The PDK used here is ASAP7 with modified .lib files: the timing, capacitance and power values were changed, while the .lef, .gds and wire RC files are unchanged. All results below are for the modified .lib, and differ from what the original PDK gives.

==> config.mk <==
export PLATFORM = asap7
export DESIGN_NAME = hazard_ctrl_flat
export DESIGN_NICKNAME = d
export VERILOG_FILES = /design/src/rtl/hazard_if.sv /design/src/rtl/hazard_ctrl.sv /design/src/flat_wrapper.sv
export SDC_FILE = /design/constraint.sdc
export NUM_CORES = 1
export LEC_CHECK = 0
export BUFFER_PORTS_ARGS = -buffer_cell BUFx3_ASAP7_75t_R
export CAP_MARGIN = 0
export CORE_MARGIN = 1.2
export CORE_UTILIZATION = 39
export CORNER = TC
export DETAILED_ROUTE_END_ITERATION = 12
export PLACE_DENSITY_LB_ADDON = 0.05
export SKIP_LAST_GASP = 1
export SLEW_MARGIN = 0
export SYNTH_ARGS = -nofsm -noshare
export SYNTH_HDL_FRONTEND = slang
export SYNTH_SLANG_ARGS = --single-unit
export TC_NLDM_LIB_FILES = /design/modified/asap7sc7p5t_AO_RVT_TT_nldm_211120.lib /design/modified/asap7sc7p5t_INVBUF_RVT_TT_nldm_220122.lib /design/modified/asap7sc7p5t_OA_RVT_TT_nldm_211120.lib /design/modified/asap7sc7p5t_SIMPLE_RVT_TT_nldm_211120.lib /design/modified/asap7sc7p5t_SEQ_RVT_TT_nldm_220123.lib
==> constraint.sdc <==
# times in ps, capacitances in fF
create_clock -name clk -period 273 [get_ports clk]
set_input_delay 13.65 -clock clk [delete_from_list [all_inputs] [get_ports clk]]
set_output_delay 13.65 -clock clk [all_outputs]
set_load 10 [all_outputs]
==> src/rtl/hazard_if.sv <==
// Bundle of hazard-unit signals between the datapath (master) and hazard_ctrl (slave).
// The stats outputs are always present; they read zero unless HAZARD_STATS_EN is defined.
interface hazard_if #(
  parameter int REG_AW = 5
);
  logic [1:0]        branch_jump;
  logic [REG_AW-1:0] id_rs;
  logic [REG_AW-1:0] id_rt;
  logic              id_uses_rs;
  logic              id_uses_rt;
  logic              id_uses_hilo;
  logic [REG_AW-1:0] ex_rs;
  logic [REG_AW-1:0] ex_rt;
  logic [REG_AW-1:0] ex_rd;
  logic              ex_memread;
  logic              ex_md_start;
  logic [REG_AW-1:0] mem_rd;
  logic              mem_regwrite;
  logic [REG_AW-1:0] wb_rd;
  logic              wb_regwrite;

  logic              stall;
  logic              bubble_ex;
  logic              flush;
  logic [1:0]        fwd_a;
  logic [1:0]        fwd_b;
  logic              md_busy;
  logic [15:0]       stall_cycles;
  logic [15:0]       flush_events;

  modport master (
    output branch_jump, id_rs, id_rt, id_uses_rs, id_uses_rt, id_uses_hilo,
           ex_rs, ex_rt, ex_rd, ex_memread, ex_md_start,
           mem_rd, mem_regwrite, wb_rd, wb_regwrite,
    input  stall, bubble_ex, flush, fwd_a, fwd_b, md_busy,
           stall_cycles, flush_events
  );

  modport slave (
    input  branch_jump, id_rs, id_rt, id_uses_rs, id_uses_rt, id_uses_hilo,
           ex_rs, ex_rt, ex_rd, ex_memread, ex_md_start,
           mem_rd, mem_regwrite, wb_rd, wb_regwrite,
    output stall, bubble_ex, flush, fwd_a, fwd_b, md_busy,
           stall_cycles, flush_events
  );
endinterface

==> src/rtl/hazard_ctrl.sv <==
// Clocked hazard unit for the 5-stage MIPS core: forwarding, load-use stall, multi-cycle flush,
// mult/div busy interlock. Optional stall/flush statistics counters under macro HAZARD_STATS_EN.
module hazard_ctrl #(
  parameter int REG_AW      = 5,
  parameter int FLUSH_DEPTH = 1,
  parameter int MD_LAT      = 4
) (
  input  logic     clk,
  input  logic     rst_n,
  hazard_if.slave  hz
);

  localparam logic [REG_AW-1:0] REG_ZERO   = '0;
  localparam logic [2:0]        FLUSH_LOAD = 3'(FLUSH_DEPTH - 1);
  localparam logic [3:0]        MD_LOAD    = 4'(MD_LAT - 1);

  typedef enum logic {
    MD_IDLE = 1'b0,
    MD_BUSY = 1'b1
  } md_state_e;

  md_state_e  md_state_q, md_state_d;
  logic [3:0] mcnt_q, mcnt_d;
  logic [2:0] fcnt_q, fcnt_d;

  logic       redirect;
  logic       flush_raw;
  logic       lu;
  logic       md_busy_raw;
  logic       stall_raw;
  logic [1:0] fwd_a_raw;
  logic [1:0] fwd_b_raw;

  // MEM beats WB so the youngest producer wins; r0 is hard-wired and never forwarded.
  function automatic logic [1:0] fwd_sel(
    input logic [REG_AW-1:0] src,
    input logic              mem_we,
    input logic [REG_AW-1:0] mem_dst,
    input logic              wb_we,
    input logic [REG_AW-1:0] wb_dst
  );
    if (mem_we && mem_dst != REG_ZERO && mem_dst == src) return 2'b10;
    if (wb_we && wb_dst != REG_ZERO && wb_dst == src)    return 2'b01;
    return 2'b00;
  endfunction

  assign fwd_a_raw = fwd_sel(hz.ex_rs, hz.mem_regwrite, hz.mem_rd, hz.wb_regwrite, hz.wb_rd);
  assign fwd_b_raw = fwd_sel(hz.ex_rt, hz.mem_regwrite, hz.mem_rd, hz.wb_regwrite, hz.wb_rd);

  assign redirect = (hz.branch_jump != 2'd0);
  assign lu = hz.ex_memread && (hz.ex_rd != REG_ZERO) &&
              ((hz.id_uses_rs && hz.ex_rd == hz.id_rs) ||
               (hz.id_uses_rt && hz.ex_rd == hz.id_rt));

  assign flush_raw   = redirect || (fcnt_q != 3'd0);
  assign md_busy_raw = (md_state_q == MD_BUSY);
  // A stalled instruction under flush is wrong-path, so flush wins.
  assign stall_raw   = (lu || (md_busy_raw && hz.id_uses_hilo)) && !flush_raw;

  // NOTE: every signal assigned in always_comb gets a default first; otherwise a missed
  // branch leaves it holding its old value and synthesis infers a latch.
  always_comb begin
    fcnt_d = fcnt_q;
    if (redirect) begin
      fcnt_d = FLUSH_LOAD;
    end else if (fcnt_q != 3'd0) begin
      fcnt_d = fcnt_q - 3'd1;
    end
  end

  always_comb begin
    md_state_d = md_state_q;
    mcnt_d     = mcnt_q;
    case (md_state_q)
      MD_IDLE: begin
        if (hz.ex_md_start) begin
          md_state_d = MD_BUSY;
          mcnt_d     = MD_LOAD;
        end
      end
      MD_BUSY: begin
        if (mcnt_q == 4'd0) begin
          md_state_d = MD_IDLE;
        end else begin
          mcnt_d = mcnt_q - 4'd1;
        end
      end
      default: md_state_d = MD_IDLE;
    endcase
  end

  // NOTE: sequential state uses non-blocking assignments so every flop samples the
  // pre-edge values regardless of statement order.
  always_ff @(posedge clk) begin
    if (!rst_n) begin
      fcnt_q     <= 3'd0;
      mcnt_q     <= 4'd0;
      md_state_q <= MD_IDLE;
    end else begin
      fcnt_q     <= fcnt_d;
      mcnt_q     <= mcnt_d;
      md_state_q <= md_state_d;
    end
  end

  // Outputs are held low for as long as reset is asserted.
  assign hz.flush     = rst_n & flush_raw;
  assign hz.stall     = rst_n & stall_raw;
  assign hz.bubble_ex = rst_n & stall_raw;
  assign hz.md_busy   = rst_n & md_busy_raw;
  assign hz.fwd_a     = rst_n ? fwd_a_raw : 2'b00;
  assign hz.fwd_b     = rst_n ? fwd_b_raw : 2'b00;

`ifdef HAZARD_STATS_EN
  logic [15:0] stall_cnt_q, stall_cnt_d;
  logic [15:0] flush_cnt_q, flush_cnt_d;

  always_comb begin
    stall_cnt_d = stall_cnt_q;
    flush_cnt_d = flush_cnt_q;
    if (stall_raw && stall_cnt_q != 16'hFFFF) stall_cnt_d = stall_cnt_q + 16'd1;
    if (redirect && flush_cnt_q != 16'hFFFF)  flush_cnt_d = flush_cnt_q + 16'd1;
  end

  always_ff @(posedge clk) begin
    if (!rst_n) begin
      stall_cnt_q <= 16'd0;
      flush_cnt_q <= 16'd0;
    end else begin
      stall_cnt_q <= stall_cnt_d;
      flush_cnt_q <= flush_cnt_d;
    end
  end

  assign hz.stall_cycles = rst_n ? stall_cnt_q : 16'd0;
  assign hz.flush_events = rst_n ? flush_cnt_q : 16'd0;
`else
  assign hz.stall_cycles = 16'd0;
  assign hz.flush_events = 16'd0;
`endif

endmodule

==> src/flat_wrapper.sv <==
// flat-port wrapper written by rule: the top's interface ports become plain ports
module hazard_ctrl_flat 
#(
  parameter int REG_AW      = 5,
  parameter int FLUSH_DEPTH = 1,
  parameter int MD_LAT      = 4
)
  (clk, rst_n, hz_branch_jump, hz_id_rs, hz_id_rt, hz_id_uses_rs, hz_id_uses_rt, hz_id_uses_hilo, hz_ex_rs, hz_ex_rt, hz_ex_rd, hz_ex_memread, hz_ex_md_start, hz_mem_rd, hz_mem_regwrite, hz_wb_rd, hz_wb_regwrite, hz_stall, hz_bubble_ex, hz_flush, hz_fwd_a, hz_fwd_b, hz_md_busy, hz_stall_cycles, hz_flush_events);
  hazard_if #(.REG_AW(REG_AW)) hz_i ();
  input  logic clk;
  input  logic rst_n;
  input wire logic [$bits(hz_i.branch_jump)-1:0] hz_branch_jump;
  input wire logic [$bits(hz_i.id_rs)-1:0] hz_id_rs;
  input wire logic [$bits(hz_i.id_rt)-1:0] hz_id_rt;
  input wire logic [$bits(hz_i.id_uses_rs)-1:0] hz_id_uses_rs;
  input wire logic [$bits(hz_i.id_uses_rt)-1:0] hz_id_uses_rt;
  input wire logic [$bits(hz_i.id_uses_hilo)-1:0] hz_id_uses_hilo;
  input wire logic [$bits(hz_i.ex_rs)-1:0] hz_ex_rs;
  input wire logic [$bits(hz_i.ex_rt)-1:0] hz_ex_rt;
  input wire logic [$bits(hz_i.ex_rd)-1:0] hz_ex_rd;
  input wire logic [$bits(hz_i.ex_memread)-1:0] hz_ex_memread;
  input wire logic [$bits(hz_i.ex_md_start)-1:0] hz_ex_md_start;
  input wire logic [$bits(hz_i.mem_rd)-1:0] hz_mem_rd;
  input wire logic [$bits(hz_i.mem_regwrite)-1:0] hz_mem_regwrite;
  input wire logic [$bits(hz_i.wb_rd)-1:0] hz_wb_rd;
  input wire logic [$bits(hz_i.wb_regwrite)-1:0] hz_wb_regwrite;
  output wire logic [$bits(hz_i.stall)-1:0] hz_stall;
  output wire logic [$bits(hz_i.bubble_ex)-1:0] hz_bubble_ex;
  output wire logic [$bits(hz_i.flush)-1:0] hz_flush;
  output wire logic [$bits(hz_i.fwd_a)-1:0] hz_fwd_a;
  output wire logic [$bits(hz_i.fwd_b)-1:0] hz_fwd_b;
  output wire logic [$bits(hz_i.md_busy)-1:0] hz_md_busy;
  output wire logic [$bits(hz_i.stall_cycles)-1:0] hz_stall_cycles;
  output wire logic [$bits(hz_i.flush_events)-1:0] hz_flush_events;
  assign hz_i.branch_jump = hz_branch_jump;
  assign hz_i.id_rs = hz_id_rs;
  assign hz_i.id_rt = hz_id_rt;
  assign hz_i.id_uses_rs = hz_id_uses_rs;
  assign hz_i.id_uses_rt = hz_id_uses_rt;
  assign hz_i.id_uses_hilo = hz_id_uses_hilo;
  assign hz_i.ex_rs = hz_ex_rs;
  assign hz_i.ex_rt = hz_ex_rt;
  assign hz_i.ex_rd = hz_ex_rd;
  assign hz_i.ex_memread = hz_ex_memread;
  assign hz_i.ex_md_start = hz_ex_md_start;
  assign hz_i.mem_rd = hz_mem_rd;
  assign hz_i.mem_regwrite = hz_mem_regwrite;
  assign hz_i.wb_rd = hz_wb_rd;
  assign hz_i.wb_regwrite = hz_wb_regwrite;
  assign hz_stall = hz_i.stall;
  assign hz_bubble_ex = hz_i.bubble_ex;
  assign hz_flush = hz_i.flush;
  assign hz_fwd_a = hz_i.fwd_a;
  assign hz_fwd_b = hz_i.fwd_b;
  assign hz_md_busy = hz_i.md_busy;
  assign hz_stall_cycles = hz_i.stall_cycles;
  assign hz_flush_events = hz_i.flush_events;
  hazard_ctrl #(.REG_AW(REG_AW), .FLUSH_DEPTH(FLUSH_DEPTH), .MD_LAT(MD_LAT)) u_core (.clk(clk), .rst_n(rst_n), .hz(hz_i));
endmodule
==> asap7_excerpts/config.mk <==
# Some lines of asap7/config.mk
# The design's config.mk overrides what is set with ?=.
export DONT_USE_CELLS          = *x1p*_ASAP7* *xp*_ASAP7*
export DONT_USE_CELLS          += SDF* ICG*
export IO_PLACER_H             ?= M4
export IO_PLACER_V             ?= M5
export MIN_ROUTING_LAYER       ?= M2
export MIN_CLK_ROUTING_LAYER   ?= M4
export MAX_ROUTING_LAYER       ?= M7
==> asap7_excerpts/tech.lef <==
# Some lines of asap7/lef/asap7_tech_1x_201209.lef
LAYER M2
  TYPE ROUTING ;
  DIRECTION HORIZONTAL ;
  WIDTH 0.018 ;
  PITCH 0.045 0.036 ;
END M2
LAYER M3
  TYPE ROUTING ;
  DIRECTION VERTICAL ;
  PITCH 0.036 ;
  WIDTH 0.018 ;
END M3
LAYER M4
  TYPE ROUTING ;
  DIRECTION HORIZONTAL ;
  PITCH 0.048 ;
  WIDTH 0.024 ;
END M4
LAYER M5
  TYPE ROUTING ;
  DIRECTION VERTICAL ;
  PITCH 0.048 ;
  WIDTH 0.024 ;
END M5
LAYER M6
  TYPE ROUTING ;
  DIRECTION HORIZONTAL ;
  PITCH 0.064 ;
  WIDTH 0.032 ;
END M6
LAYER M7
  TYPE ROUTING ;
  DIRECTION VERTICAL ;
  PITCH 0.064 ;
  WIDTH 0.032 ;
  TYPE ROUTING ;
  DIRECTION VERTICAL ;
END M7
# Some lines of asap7/lef/asap7sc7p5t_28_R_1x_220121a.lef
SITE asap7sc7p5t
  CLASS CORE ;
  SIZE 0.054 BY 0.270 ;
END asap7sc7p5t
==> asap7_excerpts/setRC.tcl <==
# Some lines of asap7/setRC.tcl
# kohm/um and fF/um, for estimates until the routed wires are extracted.
set_layer_rc -layer M2 -resistance 4.62311E-02 -capacitance 1.84542E-01
set_layer_rc -layer M3 -resistance 3.63251E-02 -capacitance 1.53955E-01
set_layer_rc -layer M4 -resistance 2.03083E-02 -capacitance 1.89434E-01
set_layer_rc -layer M5 -resistance 1.93005E-02 -capacitance 1.71593E-01
set_layer_rc -layer M6 -resistance 1.18619E-02 -capacitance 1.76146E-01
set_layer_rc -layer M7 -resistance 1.25311E-02 -capacitance 1.47030E-01
set_wire_rc -signal -resistance 3.23151E-02 -capacitance 1.73323E-01
set_wire_rc -clock -resistance 5.13971E-02 -capacitance 1.44549E-01
==> asap7_excerpts/modified/cells.lib <==
/* modified .lib (not the original values) */
/* An excerpt, not the whole library; the values are the modified ones that the flow read. It holds,
   for a selection of cell families, the type with the most instances after synthesis of the first
   run. It also covers part of the worst setup path after synthesis of the first run. Delay tables
   are given for some arcs of that path, cut to the rows and columns near its slews and loads. The
   other tables are samples, cut to their first index points. All files have the units and
   conditions of the first. Other cells, attributes and tables are omitted. */
/* /design/modified/asap7sc7p5t_AO_RVT_TT_nldm_211120.lib (modified) */
library (asap7sc7p5t_AO_RVT_TT_nldm_211120) {
  delay_model : table_lookup;
  capacitive_load_unit (1,ff);
  leakage_power_unit : "1pW";
  time_unit : "1ps";
  voltage_unit : "1V";
  nom_voltage : 0.7;
  lu_table_template (delay_template_7x7_x1) {
    variable_1 : input_net_transition;
    variable_2 : total_output_net_capacitance;
  }
  cell (AO21x1_ASAP7_75t_R) {
    area : 0.08748;
    pin (Y) {
      direction : output;
      function : "(A1 * A2) + (B)";
      timing () {
        related_pin : "A2";
        timing_sense : positive_unate;
        timing_type : combinational;
        cell_rise (delay_template_7x7_x1) {
          index_1 ("10, 20, 40");
          index_2 ("2.88, 5.76, 11.52");
          values ( \
            "26.8015, 37.9689, 60.0478", \
            "29.6221, 40.7787, 62.8788", \
            "33.7465, 44.9789, 67.093" \
          );
        }
      }
    }
    pin (A1) {
      direction : input;
      capacitance : 0.639429;
    }
    pin (A2) {
      direction : input;
      capacitance : 0.655523;
    }
    pin (B) {
      direction : input;
      capacitance : 0.656348;
    }
  }
  cell (AOI21x1_ASAP7_75t_R) {
    area : 0.11664;
    leakage_power () {
      value : 224.717;
    }
    pin (Y) {
      direction : output;
      function : "(!A1 * !B) + (!A2 * !B)";
    }
    pin (A1) {
      direction : input;
      capacitance : 1.2794;
    }
    pin (A2) {
      direction : input;
      capacitance : 1.10778;
    }
    pin (B) {
      direction : input;
      capacitance : 1.30453;
    }
  }
}
/* /design/modified/asap7sc7p5t_INVBUF_RVT_TT_nldm_220122.lib (modified) */
library (asap7sc7p5t_INVBUF_RVT_TT_nldm_211120) {
  lu_table_template (delay_template_7x7_x1) {
    variable_1 : input_net_transition;
    variable_2 : total_output_net_capacitance;
  }
  power_lut_template (power_template_7x7_x1) {
    variable_1 : input_transition_time;
    variable_2 : total_output_net_capacitance;
  }
  cell (BUFx2_ASAP7_75t_R) {
    area : 0.0729;
    leakage_power () {
      value : 302.866;
    }
    pin (Y) {
      direction : output;
      function : "A";
      timing () {
        related_pin : "A";
        timing_sense : positive_unate;
        timing_type : combinational;
        cell_rise (delay_template_7x7_x1) {
          index_1 ("80, 160, 320");
          index_2 ("5.76, 11.52");
          values ( \
            "50.8611, 64.1035", \
            "62.3547, 75.6285", \
            "77.5183, 90.8632" \
          );
        }
      }
      internal_power () {
        related_pin : "A";
        rise_power (power_template_7x7_x1) {
          index_1 ("5, 10");
          index_2 ("1.44, 2.88");
          values ( \
            "0.152938, 0.160252", \
            "0.14973, 0.156437" \
          );
        }
      }
    }
    pin (A) {
      direction : input;
      capacitance : 0.662506;
    }
  }
  cell (INVx1_ASAP7_75t_R) {
    area : 0.04374;
    leakage_power () {
      value : 51.6704;
    }
    pin (Y) {
      direction : output;
      function : "!A";
      timing () {
        related_pin : "A";
        timing_sense : negative_unate;
        timing_type : combinational;
        cell_rise (delay_template_7x7_x1) {
          index_1 ("5, 10");
          index_2 ("0.72, 1.44, 2.88");
          values ( \
            "8.21951, 11.7111, 18.5348", \
            "10.3522, 13.8229, 20.6024" \
          );
        }
      }
    }
    pin (A) {
      direction : input;
      capacitance : 0.694319;
    }
  }
}
/* /design/modified/asap7sc7p5t_OA_RVT_TT_nldm_211120.lib (modified) */
library (asap7sc7p5t_OA_RVT_TT_nldm_211120) {
  lu_table_template (delay_template_7x7_x1) {
    variable_1 : input_net_transition;
    variable_2 : total_output_net_capacitance;
  }
  cell (OA21x2_ASAP7_75t_R) {
    area : 0.10206;
    leakage_power () {
      value : 216.943;
    }
    pin (Y) {
      direction : output;
      function : "(A1 * B) + (A2 * B)";
      timing () {
        related_pin : "A1";
        timing_sense : positive_unate;
        timing_type : combinational;
        cell_rise (delay_template_7x7_x1) {
          index_1 ("5, 10");
          index_2 ("1.44, 2.88, 5.76");
          values ( \
            "30.9213, 36.3277, 45.7113", \
            "33.1509, 38.5535, 47.9255" \
          );
        }
      }
    }
    pin (A1) {
      direction : input;
      capacitance : 0.54359;
    }
    pin (A2) {
      direction : input;
      capacitance : 0.573193;
    }
    pin (B) {
      direction : input;
      capacitance : 0.561201;
    }
  }
}
/* /design/modified/asap7sc7p5t_SIMPLE_RVT_TT_nldm_211120.lib (modified) */
library (asap7sc7p5t_SIMPLE_RVT_TT_nldm_211120) {
  lu_table_template (delay_template_7x7_x1) {
    variable_1 : input_net_transition;
    variable_2 : total_output_net_capacitance;
  }
  power_lut_template (power_template_7x7_x1) {
    variable_1 : input_transition_time;
    variable_2 : total_output_net_capacitance;
  }
  cell (AND3x1_ASAP7_75t_R) {
    area : 0.08748;
    leakage_power () {
      value : 105.798;
    }
    pin (Y) {
      direction : output;
      function : "(A * B * C)";
      timing () {
        related_pin : "B";
        timing_sense : positive_unate;
        timing_type : combinational;
        cell_rise (delay_template_7x7_x1) {
          index_1 ("10, 20, 40, 80");
          index_2 ("0.72, 1.44, 2.88");
          values ( \
            "28.9201, 33.407, 41.1502", \
            "31.6343, 36.0955, 43.8277", \
            "36.307, 40.9211, 48.7711", \
            "43.3115, 47.9566, 55.954" \
          );
        }
      }
    }
    pin (A) {
      direction : input;
      capacitance : 0.55437;
    }
    pin (B) {
      direction : input;
      capacitance : 0.519834;
    }
    pin (C) {
      direction : input;
      capacitance : 0.519153;
    }
  }
  cell (AND5x1_ASAP7_75t_R) {
    area : 0.11664;
    pin (Y) {
      direction : output;
      function : "(A * B * C * D * E)";
      timing () {
        related_pin : "B";
        timing_sense : positive_unate;
        timing_type : combinational;
        cell_rise (delay_template_7x7_x1) {
          index_1 ("40, 80");
          index_2 ("5.76, 11.52");
          values ( \
            "77.9917, 106.248", \
            "86.8231, 115.342" \
          );
        }
      }
    }
    pin (A) {
      direction : input;
      capacitance : 0.484527;
    }
    pin (B) {
      direction : input;
      capacitance : 0.439602;
    }
    pin (C) {
      direction : input;
      capacitance : 0.43873;
    }
    pin (D) {
      direction : input;
      capacitance : 0.440083;
    }
    pin (E) {
      direction : input;
      capacitance : 0.474723;
    }
  }
  cell (NAND2x1_ASAP7_75t_R) {
    area : 0.08748;
    leakage_power () {
      value : 94.8849;
    }
    pin (Y) {
      direction : output;
      function : "(!A) + (!B)";
      timing () {
        related_pin : "A";
        timing_sense : negative_unate;
        timing_type : combinational;
        cell_rise (delay_template_7x7_x1) {
          index_1 ("5, 10, 20");
          index_2 ("0.72, 1.44");
          values ( \
            "11.9337, 15.3425", \
            "13.9064, 17.4271", \
            "18.1133, 21.5677" \
          );
        }
      }
    }
    pin (A) {
      direction : input;
      capacitance : 1.21793;
    }
    pin (B) {
      direction : input;
      capacitance : 1.21811;
    }
  }
  cell (NOR2x1_ASAP7_75t_R) {
    area : 0.08748;
    leakage_power () {
      value : 126.377;
    }
    pin (Y) {
      direction : output;
      function : "(!A * !B)";
      timing () {
        related_pin : "A";
        timing_sense : negative_unate;
        timing_type : combinational;
        cell_rise (delay_template_7x7_x1) {
          index_1 ("5, 10, 20");
          index_2 ("0.72, 1.44, 2.88");
          values ( \
            "12.2499, 15.953, 23.2483", \
            "14.2345, 17.9669, 25.3", \
            "17.3855, 21.5386, 28.9111" \
          );
        }
      }
    }
    pin (A) {
      direction : input;
      capacitance : 1.16158;
    }
    pin (B) {
      direction : input;
      capacitance : 1.17993;
    }
  }
  cell (OR5x1_ASAP7_75t_R) {
    area : 0.11664;
    leakage_power () {
      value : 101.405;
    }
    pin (Y) {
      direction : output;
      function : "(A) + (B) + (C) + (D) + (E)";
      timing () {
        related_pin : "A";
        timing_sense : positive_unate;
        timing_type : combinational;
        cell_rise (delay_template_7x7_x1) {
          index_1 ("5, 10, 20");
          index_2 ("0.72, 1.44, 2.88");
          values ( \
            "24.9774, 29.8648, 38.8408", \
            "27.5921, 32.4408, 41.3905", \
            "32.5896, 37.4021, 46.3189" \
          );
        }
      }
    }
    pin (A) {
      direction : input;
      capacitance : 0.723325;
    }
    pin (B) {
      direction : input;
      capacitance : 0.657534;
    }
    pin (C) {
      direction : input;
      capacitance : 0.655208;
    }
    pin (D) {
      direction : input;
      capacitance : 0.65609;
    }
    pin (E) {
      direction : input;
      capacitance : 0.708322;
    }
  }
  cell (TIELOx1_ASAP7_75t_R) {
    area : 0.04374;
    leakage_power () {
      value : 2.2516;
    }
    pin (L) {
      direction : output;
      function : "0";
    }
  }
  cell (XNOR2x2_ASAP7_75t_R) {
    area : 0.16038;
    leakage_power () {
      value : 342.979;
    }
    pin (Y) {
      direction : output;
      function : "(A * B) + (!A * !B)";
      timing () {
        related_pin : "A";
        timing_sense : positive_unate;
        timing_type : combinational;
        when : "B";
        cell_rise (delay_template_7x7_x1) {
          index_1 ("5, 10, 20");
          index_2 ("1.44, 2.88");
          values ( \
            "26.8129, 31.338", \
            "28.2266, 32.7511", \
            "30.9793, 35.4888" \
          );
        }
      }
      internal_power () {
        related_pin : "B";
        when : "!A";
        rise_power (power_template_7x7_x1) {
          index_1 ("5, 10");
          index_2 ("1.44, 2.88");
          values ( \
            "0.367268, 0.373147", \
            "0.364299, 0.369934" \
          );
        }
      }
    }
    pin (A) {
      direction : input;
      capacitance : 1.14773;
    }
    pin (B) {
      direction : input;
      capacitance : 1.10961;
    }
  }
}
/* /design/modified/asap7sc7p5t_SEQ_RVT_TT_nldm_220123.lib (modified) */
library (asap7sc7p5t_SEQ_RVT_TT_nldm_220123) {
  lu_table_template (delay_template_7x7) {
    variable_1 : input_net_transition;
    variable_2 : total_output_net_capacitance;
  }
  power_lut_template (passive_power_template_7x1) {
    variable_1 : input_transition_time;
  }
  cell (DFFHQNx1_ASAP7_75t_R) {
    area : 0.2916;
    leakage_power () {
      value : 252.711;
    }
    pin (QN) {
      direction : output;
      function : "IQN";
      timing () {
        related_pin : "CLK";
        timing_sense : non_unate;
        timing_type : rising_edge;
        cell_rise (delay_template_7x7) {
          index_1 ("5, 10, 20");
          index_2 ("2.88, 5.76");
          values ( \
            "85.9607, 105.124", \
            "88.456, 107.616", \
            "93.1487, 112.311" \
          );
        }
      }
    }
    pin (CLK) {
      direction : input;
      capacitance : 0.598167;
      internal_power () {
        when : "(!D * !QN)";
        fall_power (passive_power_template_7x1) {
          index_1 ("5, 10, 20");
          values ( \
            "0.602529, 0.598925, 0.592731" \
          );
        }
      }
    }
    pin (D) {
      direction : input;
      capacitance : 0.704116;
    }
    ff (IQN,IQNN) {
      clocked_on : "CLK";
      next_state : "!D";
    }
  }
}
The following results are with the modified .lib, not the original.
### The excerpt's cells in the synthesized netlist of the first run

Cells by type
* BUFx2: number 34, area 2.479 sq um
* XNOR2x2: number 32, area 5.132 sq um
* AND3x1: number 9, area 0.787 sq um
* DFFHQNx1: number 8, area 2.333 sq um
* INVx1: number 5, area 0.219 sq um
* AND5x1: number 4, area 0.467 sq um
* AOI21x1: number 3, area 0.350 sq um
* OA21x2: number 3, area 0.306 sq um
* NAND2x1: number 3, area 0.262 sq um
* OR5x1: number 2, area 0.233 sq um
* NOR2x1: number 2, area 0.175 sq um
* AO21x1: number 1, area 0.087 sq um
* TIELOx1: number 1, area 0.044 sq um
* other types (10): number 21, area 2.202 sq um
* total: number 128, area 15.076 sq um

### Worst setup path after synthesis of the first run, arc by arc

OpenSTA, ideal clock, no wires.

* path kind: flip-flop to output port
* clock arrival at the launching flip-flop: 0.0 ps

Arcs
* DFFHQNx1: timing arc CLK to QN, transitions rise to rise, input transition 0.0 ps, load 4.95 fF, cell delay 97.2 ps, arrival at the output 97.2 ps
* AND5x1: timing arc B to Y, transitions rise to rise, input transition 77.9 ps, load 1.04 fF, cell delay 63.0 ps, arrival at the output 160.2 ps
* AND3x1: timing arc B to Y, transitions rise to rise, input transition 24.8 ps, load 0.66 fF, cell delay 32.4 ps, arrival at the output 192.6 ps
* AO21x1: timing arc A2 to Y, transitions rise to rise, input transition 15.0 ps, load 10.66 fF, cell delay 58.2 ps, arrival at the output 250.8 ps
* BUFx2: timing arc A to Y, transitions rise to rise, input transition 93.1 ps, load 10.00 fF, cell delay 62.5 ps, arrival at the output 313.3 ps

* arrival: 313.3 ps
* required time: 259.4 ps
* path slack: -53.9 ps

The following results are with the modified .lib, not the original.
==> reports/results.ini, run 1 <==
[detailed_routing]
drt_pass1_iterations = 2
routed-via-count = 1256
wl_m3_um = 157
drc_errors = 0
wl_m2_um = 116
drtAntennaViolNets = 0
wirelength_um = 366
viasPerCell = 5.28
m4WireLength_um = 51
wl_per_cell_um = 1.54
detail_route.iter0.violations = 16

[finish]
drive_above_1_share = 0.582
fin_nets = 241
syn_to_final_growth_pct = 41.8
insertedDiodeCount = 0
fin_util = 0.585
mostFrequentLayoutCell = BUFx3
final_cells = 238
most-common-layout-cells = BUFx3 (59), XNOR2x2 (32), TIELOx1 (32)
final_area_um2 = 21.4

[power]
leakage_nw = 32.2
power.density_mw_per_mm2 = 7120
swShare = 0.451
clkPwrFrac = 0.183
total_power_w = 0.000152
seq_power_share = 0.257
switchingPower_w = 0.0000687
power_frac_comb = 0.559
internal_power_w = 0.0000835
vdd_drop_max_uv = 1990

[place]
globalplace.congestion = 0.509
portBuffers = 53
dp_hpwl_um = 340
pre_cts_slack_ps = 16.0
placed_cell_area_um2 = 20.4
dp_cells = 228

[sta]
tightest_slew_ps = 56.4
rsz0062_at_grt = yes
setup_viol = 3
timing.fmax_ghz = 3.32
finalCritPeriodShare = 1.10
finalHoldViolCount = 0
period_minus_slack_ps = 301
maxSlewHeadroom = 0.824
setup_ws_ps = -28.2
finClkSkew_ps = 3.17
finalMaxSlewViolations = 0

[synth]
synthCells = 128
synth_area_um2 = 15.1
synth_cell_type_count = 23
avgSynthCellArea_um2 = 0.118
ys_warn_count = 1
synth-seq-cells = 8
yosysTopAreaCell = XNOR2x2
synthTopCellsByArea = XNOR2x2 (34%), BUFx2 (16%), DFFHQNx1 (15%), AND3x1 (5.2%), AND4x1 (4.1%)
ys_seq_area_frac = 0.155
netlist.area_leader.share = 0.340

[critical_path]
r2r-start = u_core.mcnt_q[3]
reg2reg_depth = 4
crit_path_start = u_core.fcnt_q[2]
path_max_fanout = 3
cp-end-kind = primary output
start_kind = flop
crit_type = flop to primary output
cp.required_ps = 259
crit_end = hz_bubble_ex
reg2reg_setup_slack_ps = 13
critPathArrivalTime_ps = 288
r2r_end = u_core.mcnt_q[1]

[die]
rows = 22
die_w_um = 8.62
die_h_um = 8.62
start_util = 0.412
ios = 86
dieArea_um2 = 74.3
core_um2 = 36.6

[global_routing]
grt_max_degree = 13
grt_pass1_wl_um = 579
grt_pass1_vias = 1375
grt.overflow.total = 0
grt_util_all_layers = 0.0603

[cts]
cts.sinks = 8
cts-root-buf = BUFx2
clk_pin_slew_worst_paths_ps = 23
cts_tree = done
cts-htree-levels = 1
clk_latency_ps = 47
cts_buffers = 3
clockBufferDepth = 2

[status]
violations = negative setup slack
status = finished with violations

[run]
cap_violations = 0

[min_path]
hold_path.class = input port to flop

state kept, by name, summed over array words and instances (netlist names):
register / cells
u_core.mcnt_q: 4
u_core.fcnt_q: 3
u_core.md_busy_raw: 1
power by group through the flow:
stage | Clock [W] | Sequential (W) | Combinational, W
floorplan | 0 | 0.0000420 | 0.0000656
global placement | 0 | 0.0000406 | 0.0000835
detailed placement | 0 | 0.0000406 | 0.0000839
CTS | 0.0000285 | 0.0000391 | 0.0000849
global route | 0.0000304 | 0.0000392 | 0.0000883
finish | 0.0000279 | 0.0000391 | 0.0000852
final cells by class:
class	count	area, um2
Fill cell	195	15.2
Inverter	5	0.219
Sequential cell	8	2.35
Clock buffer	4	0.292
Multi-Input combinational cell	80	10.0
Tie cell	32	1.40
Tap cell	44	1.28
Timing Repair Buffer	65	5.82
worst max-delay path, stage by stage (launching register included):
cell and delay (ps):
DFFHQNx1 95, AND5x1 59, AND3x1 33, AO21x2 26, BUFx6f 28
through the flow:
step	TNS, ps	hold slack [ps]
6_report	-79.6	17.7
5_1_grt	-110	17.7
4_1_cts	-85.6	15.8
3_3_place_gp	0	47.9
3_5_place_dp	0	47.5
2_1_floorplan	-17.2	30.0
cells in the mapped netlist:
library cell and number:
AND2x2 5, AND3x1 9, AND4x1 6, AND4x2 1, AND5x1 4, AO21x1 1
AO221x1 1, AO32x1 1, AOI21x1 3, BUFx2 34, DFFHQNx1 8, INVx1 5
NAND2x1 3, NAND3x1 1, NOR2x1 2, OA211x2 1, OA21x2 3, OAI21x1 1
OR3x1 2, OR4x1 2, OR5x1 2, TIELOx1 1, XNOR2x2 32
cell families after synthesis:
| group | count (synthesis) | share of synthesized area |
|---|---|---|
| flops | 8 | 0.155 |
| simple gates | 37 | 0.241 |
| xor+xnor | 32 | 0.340 |
| compound gates | 11 | 0.0822 |
| buf+inv | 39 | 0.179 |
| other cells | 1 | 0.00290 |
worst min-delay path by stage:
stage | from | end | slack [ps] | depth (start not counted)
final | rst_n | u_core.mcnt_q[0] | 18 | 3
after global routing | hz_ex_md_start | u_core.mcnt_q[2] | 18 | 4
after floorplan | hz_branch_jump[1] | u_core.fcnt_q[2] | 30 | 2
after global placement | rst_n | u_core.mcnt_q[0] | 48 | 2
after detailed placement | rst_n | u_core.mcnt_q[0] | 48 | 2
after CTS | hz_branch_jump[1] | u_core.fcnt_q[2] | 16 | 4
timing repair:
| action | CTS | global route |
|---|---|---|
| resized for setup | 6 | 0 |
| setup endpoints to repair | 3 | 3 |
| pin swaps | 3 | 1 |
| hold buffers | 3 | 0 |
| endpoints found under the hold margin | 4 | 0 |
| setup buffers | 3 | 0 |
metal layers:
metal  vias up  track usage  part of all wire
M7           -            0                 0
M6           0            0                 0
M5           0       0.0461              0.11
M4          44       0.0411              0.14
M3         110        0.114              0.43
M2         595       0.0984              0.32
M1         507            -                 -
Power figures use the tool's default switching activity.
==> inputs of run 2 (changes only) <==
--- a/config.mk
+++ b/config.mk
@@ -7,7 +7,7 @@
 export LEC_CHECK = 0
 export BUFFER_PORTS_ARGS = -buffer_cell BUFx3_ASAP7_75t_R
 export CAP_MARGIN = 0
-export CORE_MARGIN = 1.2
+export CORE_MARGIN = 1
 export CORE_UTILIZATION = 39
 export CORNER = TC
 export DETAILED_ROUTE_END_ITERATION = 12
The following results are with the modified .lib, not the original.
==> reports/results.ini, run 2 (same netlist as run 1, synthesis figures left out) <==
[global_routing]
grt-busiest-layer = M3
grt.overflow.total = 0
grt_util_m4 = 0.0412
grt_pass1_wl_um = 567
grt_util_m3 = 0.125
grt_max_degree = 13
grt_util_all_layers = 0.0645
grt_pass1_vias = 1408
use_m2 = 0.114

[detailed_routing]
wl_per_cell_um = 1.45
viasPerCell = 5.32
drc_errors = 0
drtAntennaViolNets = 0
wirelength_um = 345
drt_pass1_iterations = 1
routed-via-count = 1266
detail_route.iter0.violations = 0

[run]
cap_violations = 0

[finish]
mostFrequentLayoutCell = BUFx3
insertedDiodeCount = 0
largest_reg_flops = 4
syn_to_final_growth_pct = 41.9
final_area_um2 = 21.4
final-seq-area_um2 = 2.35
drive_above_1_share = 0.582
top_register = u_core.mcnt_q
multi_input_area_um2 = 10.0
fillers = 207
final_cells = 238
fin_nets = 241
most-common-layout-cells = BUFx3 (60), XNOR2x2 (32), TIELOx1 (32)

[die]
rows = 22
start_util = 0.412
die_w_um = 8.22
core_um2 = 36.6
die_h_um = 8.22
dieArea_um2 = 67.5
ios = 86

[min_path]
min-delay-start = hz_ex_md_start
hold_path_end = u_core.mcnt_q[2]
hold_path.class = input port to flop
hold_depth = 3

[place]
dp_hpwl_um = 311
dp_cells = 227
globalplace.congestion = 0.496
placed_cell_area_um2 = 20.3
portBuffers = 53

[critical_path]
cp-end-kind = primary output
start_kind = flop
critPathArrivalTime_ps = 288
r2r-start = u_core.mcnt_q[3]
reg2reg_depth = 4
cp.required_ps = 259
r2r_end = u_core.mcnt_q[1]
crit_type = flop to primary output
reg2reg_setup_slack_ps = 14
path_max_fanout = 3

[sta]
setup_viol = 3
finalHoldViolCount = 0
maxSlewHeadroom = 0.824
period_minus_slack_ps = 302
finalCritPeriodShare = 1.10
tightest_slew_ps = 56.2
finClkSkew_ps = 3.67
setup_ws_ps = -28.6
timing.fmax_ghz = 3.32
finalMaxSlewViolations = 0
rsz0062_at_grt = yes

[power]
vdd_drop_max_uv = 2190
total_power_w = 0.000152
internal_power_w = 0.0000833
power.density_mw_per_mm2 = 7090
seq_power_share = 0.258
power_frac_comb = 0.559
swShare = 0.450
clkPwrFrac = 0.182
switchingPower_w = 0.0000683
leakage_nw = 32.5

[status]
violations = negative setup slack
status = finished with violations

[cts]
cts_buffers = 3
clk_pin_slew_worst_paths_ps = 23
cts-root-buf = BUFx2
cts_tree = done
cts-htree-levels = 1
clockBufferDepth = 2
cts.sinks = 8
clk_latency_ps = 46

==> run 2: routing by layer <==
layer	wire (um)	vias to the layer above
M7	0	-
M6	0	0
M5	29	0
M4	50	43
M3	153	111
M2	113	605
M1	-	507
==> run 2: power by group through the flow <==
stage | sequential [W] | clock, W | combinational [W]
after floorplan | 0.0000420 | 0 | 0.0000656
after global placement | 0.0000406 | 0 | 0.0000835
after detailed placement | 0.0000406 | 0 | 0.0000838
after CTS | 0.0000391 | 0.0000279 | 0.0000847
after global routing | 0.0000392 | 0.0000294 | 0.0000875
final | 0.0000391 | 0.0000277 | 0.0000848
==> run 2: cell type report <==
class / instances / area share
Multi-Input combinational cell: 80 / 0.468
Clock buffer: 4 / 0.0136
Tie cell: 32 / 0.0654
Inverter: 5 / 0.0102
Tap cell: 44 / 0.0600
Sequential cell: 8 / 0.110
Timing Repair Buffer: 65 / 0.273
==> run 2: metrics by stage <==
| stage | hold WS, ps | setup WS (ps) | setup TNS (ps) | utilization |
|---|---|---|---|---|
| final | 2.00 | -28.6 | -85.0 | 0.585 |
| after global placement | 48.4 | 14.0 | 0 | 0.556 |
| after detailed placement | 48.1 | 11.2 | 0 | 0.556 |
| after global routing | 1.64 | -37.4 | -112 | 0.585 |
| after floorplan | 30.0 | -17.2 | -17.2 | - |
| after CTS | 1.93 | -29.4 | -85.0 | 0.583 |
==> run 2: worst max-delay path by stage <==
| stage | depth (start not counted) | start | endpoint |
|---|---|---|---|
| floorplan | 4 | u_core.fcnt_q[0] | hz_stall |
| detailed placement | 4 | u_core.fcnt_q[1] | hz_stall |
| finish | 4 | u_core.fcnt_q[2] | hz_bubble_ex |
| global placement | 4 | u_core.fcnt_q[1] | hz_stall |
| global route | 5 | u_core.fcnt_q[1] | hz_flush |
| CTS | 4 | u_core.fcnt_q[0] | hz_stall |
==> run 2: critical path, cell delays in order, from the launching register on <==
cell      delay [ps]
DFFHQNx1          95
AND5x1            58
AND3x1            33
AO21x2            26
BUFx6f            28
==> run 2: what timing repair did <==
action / CTS / global route
cloned: 0 / 0
resized for setup: 6 / 0
endpoints found under the setup margin: 3 / 3
setup buffers: 4 / 1
hold buffers: 2 / 0
endpoints found under the hold margin: 2 / 0
pin swaps: 3 / 0
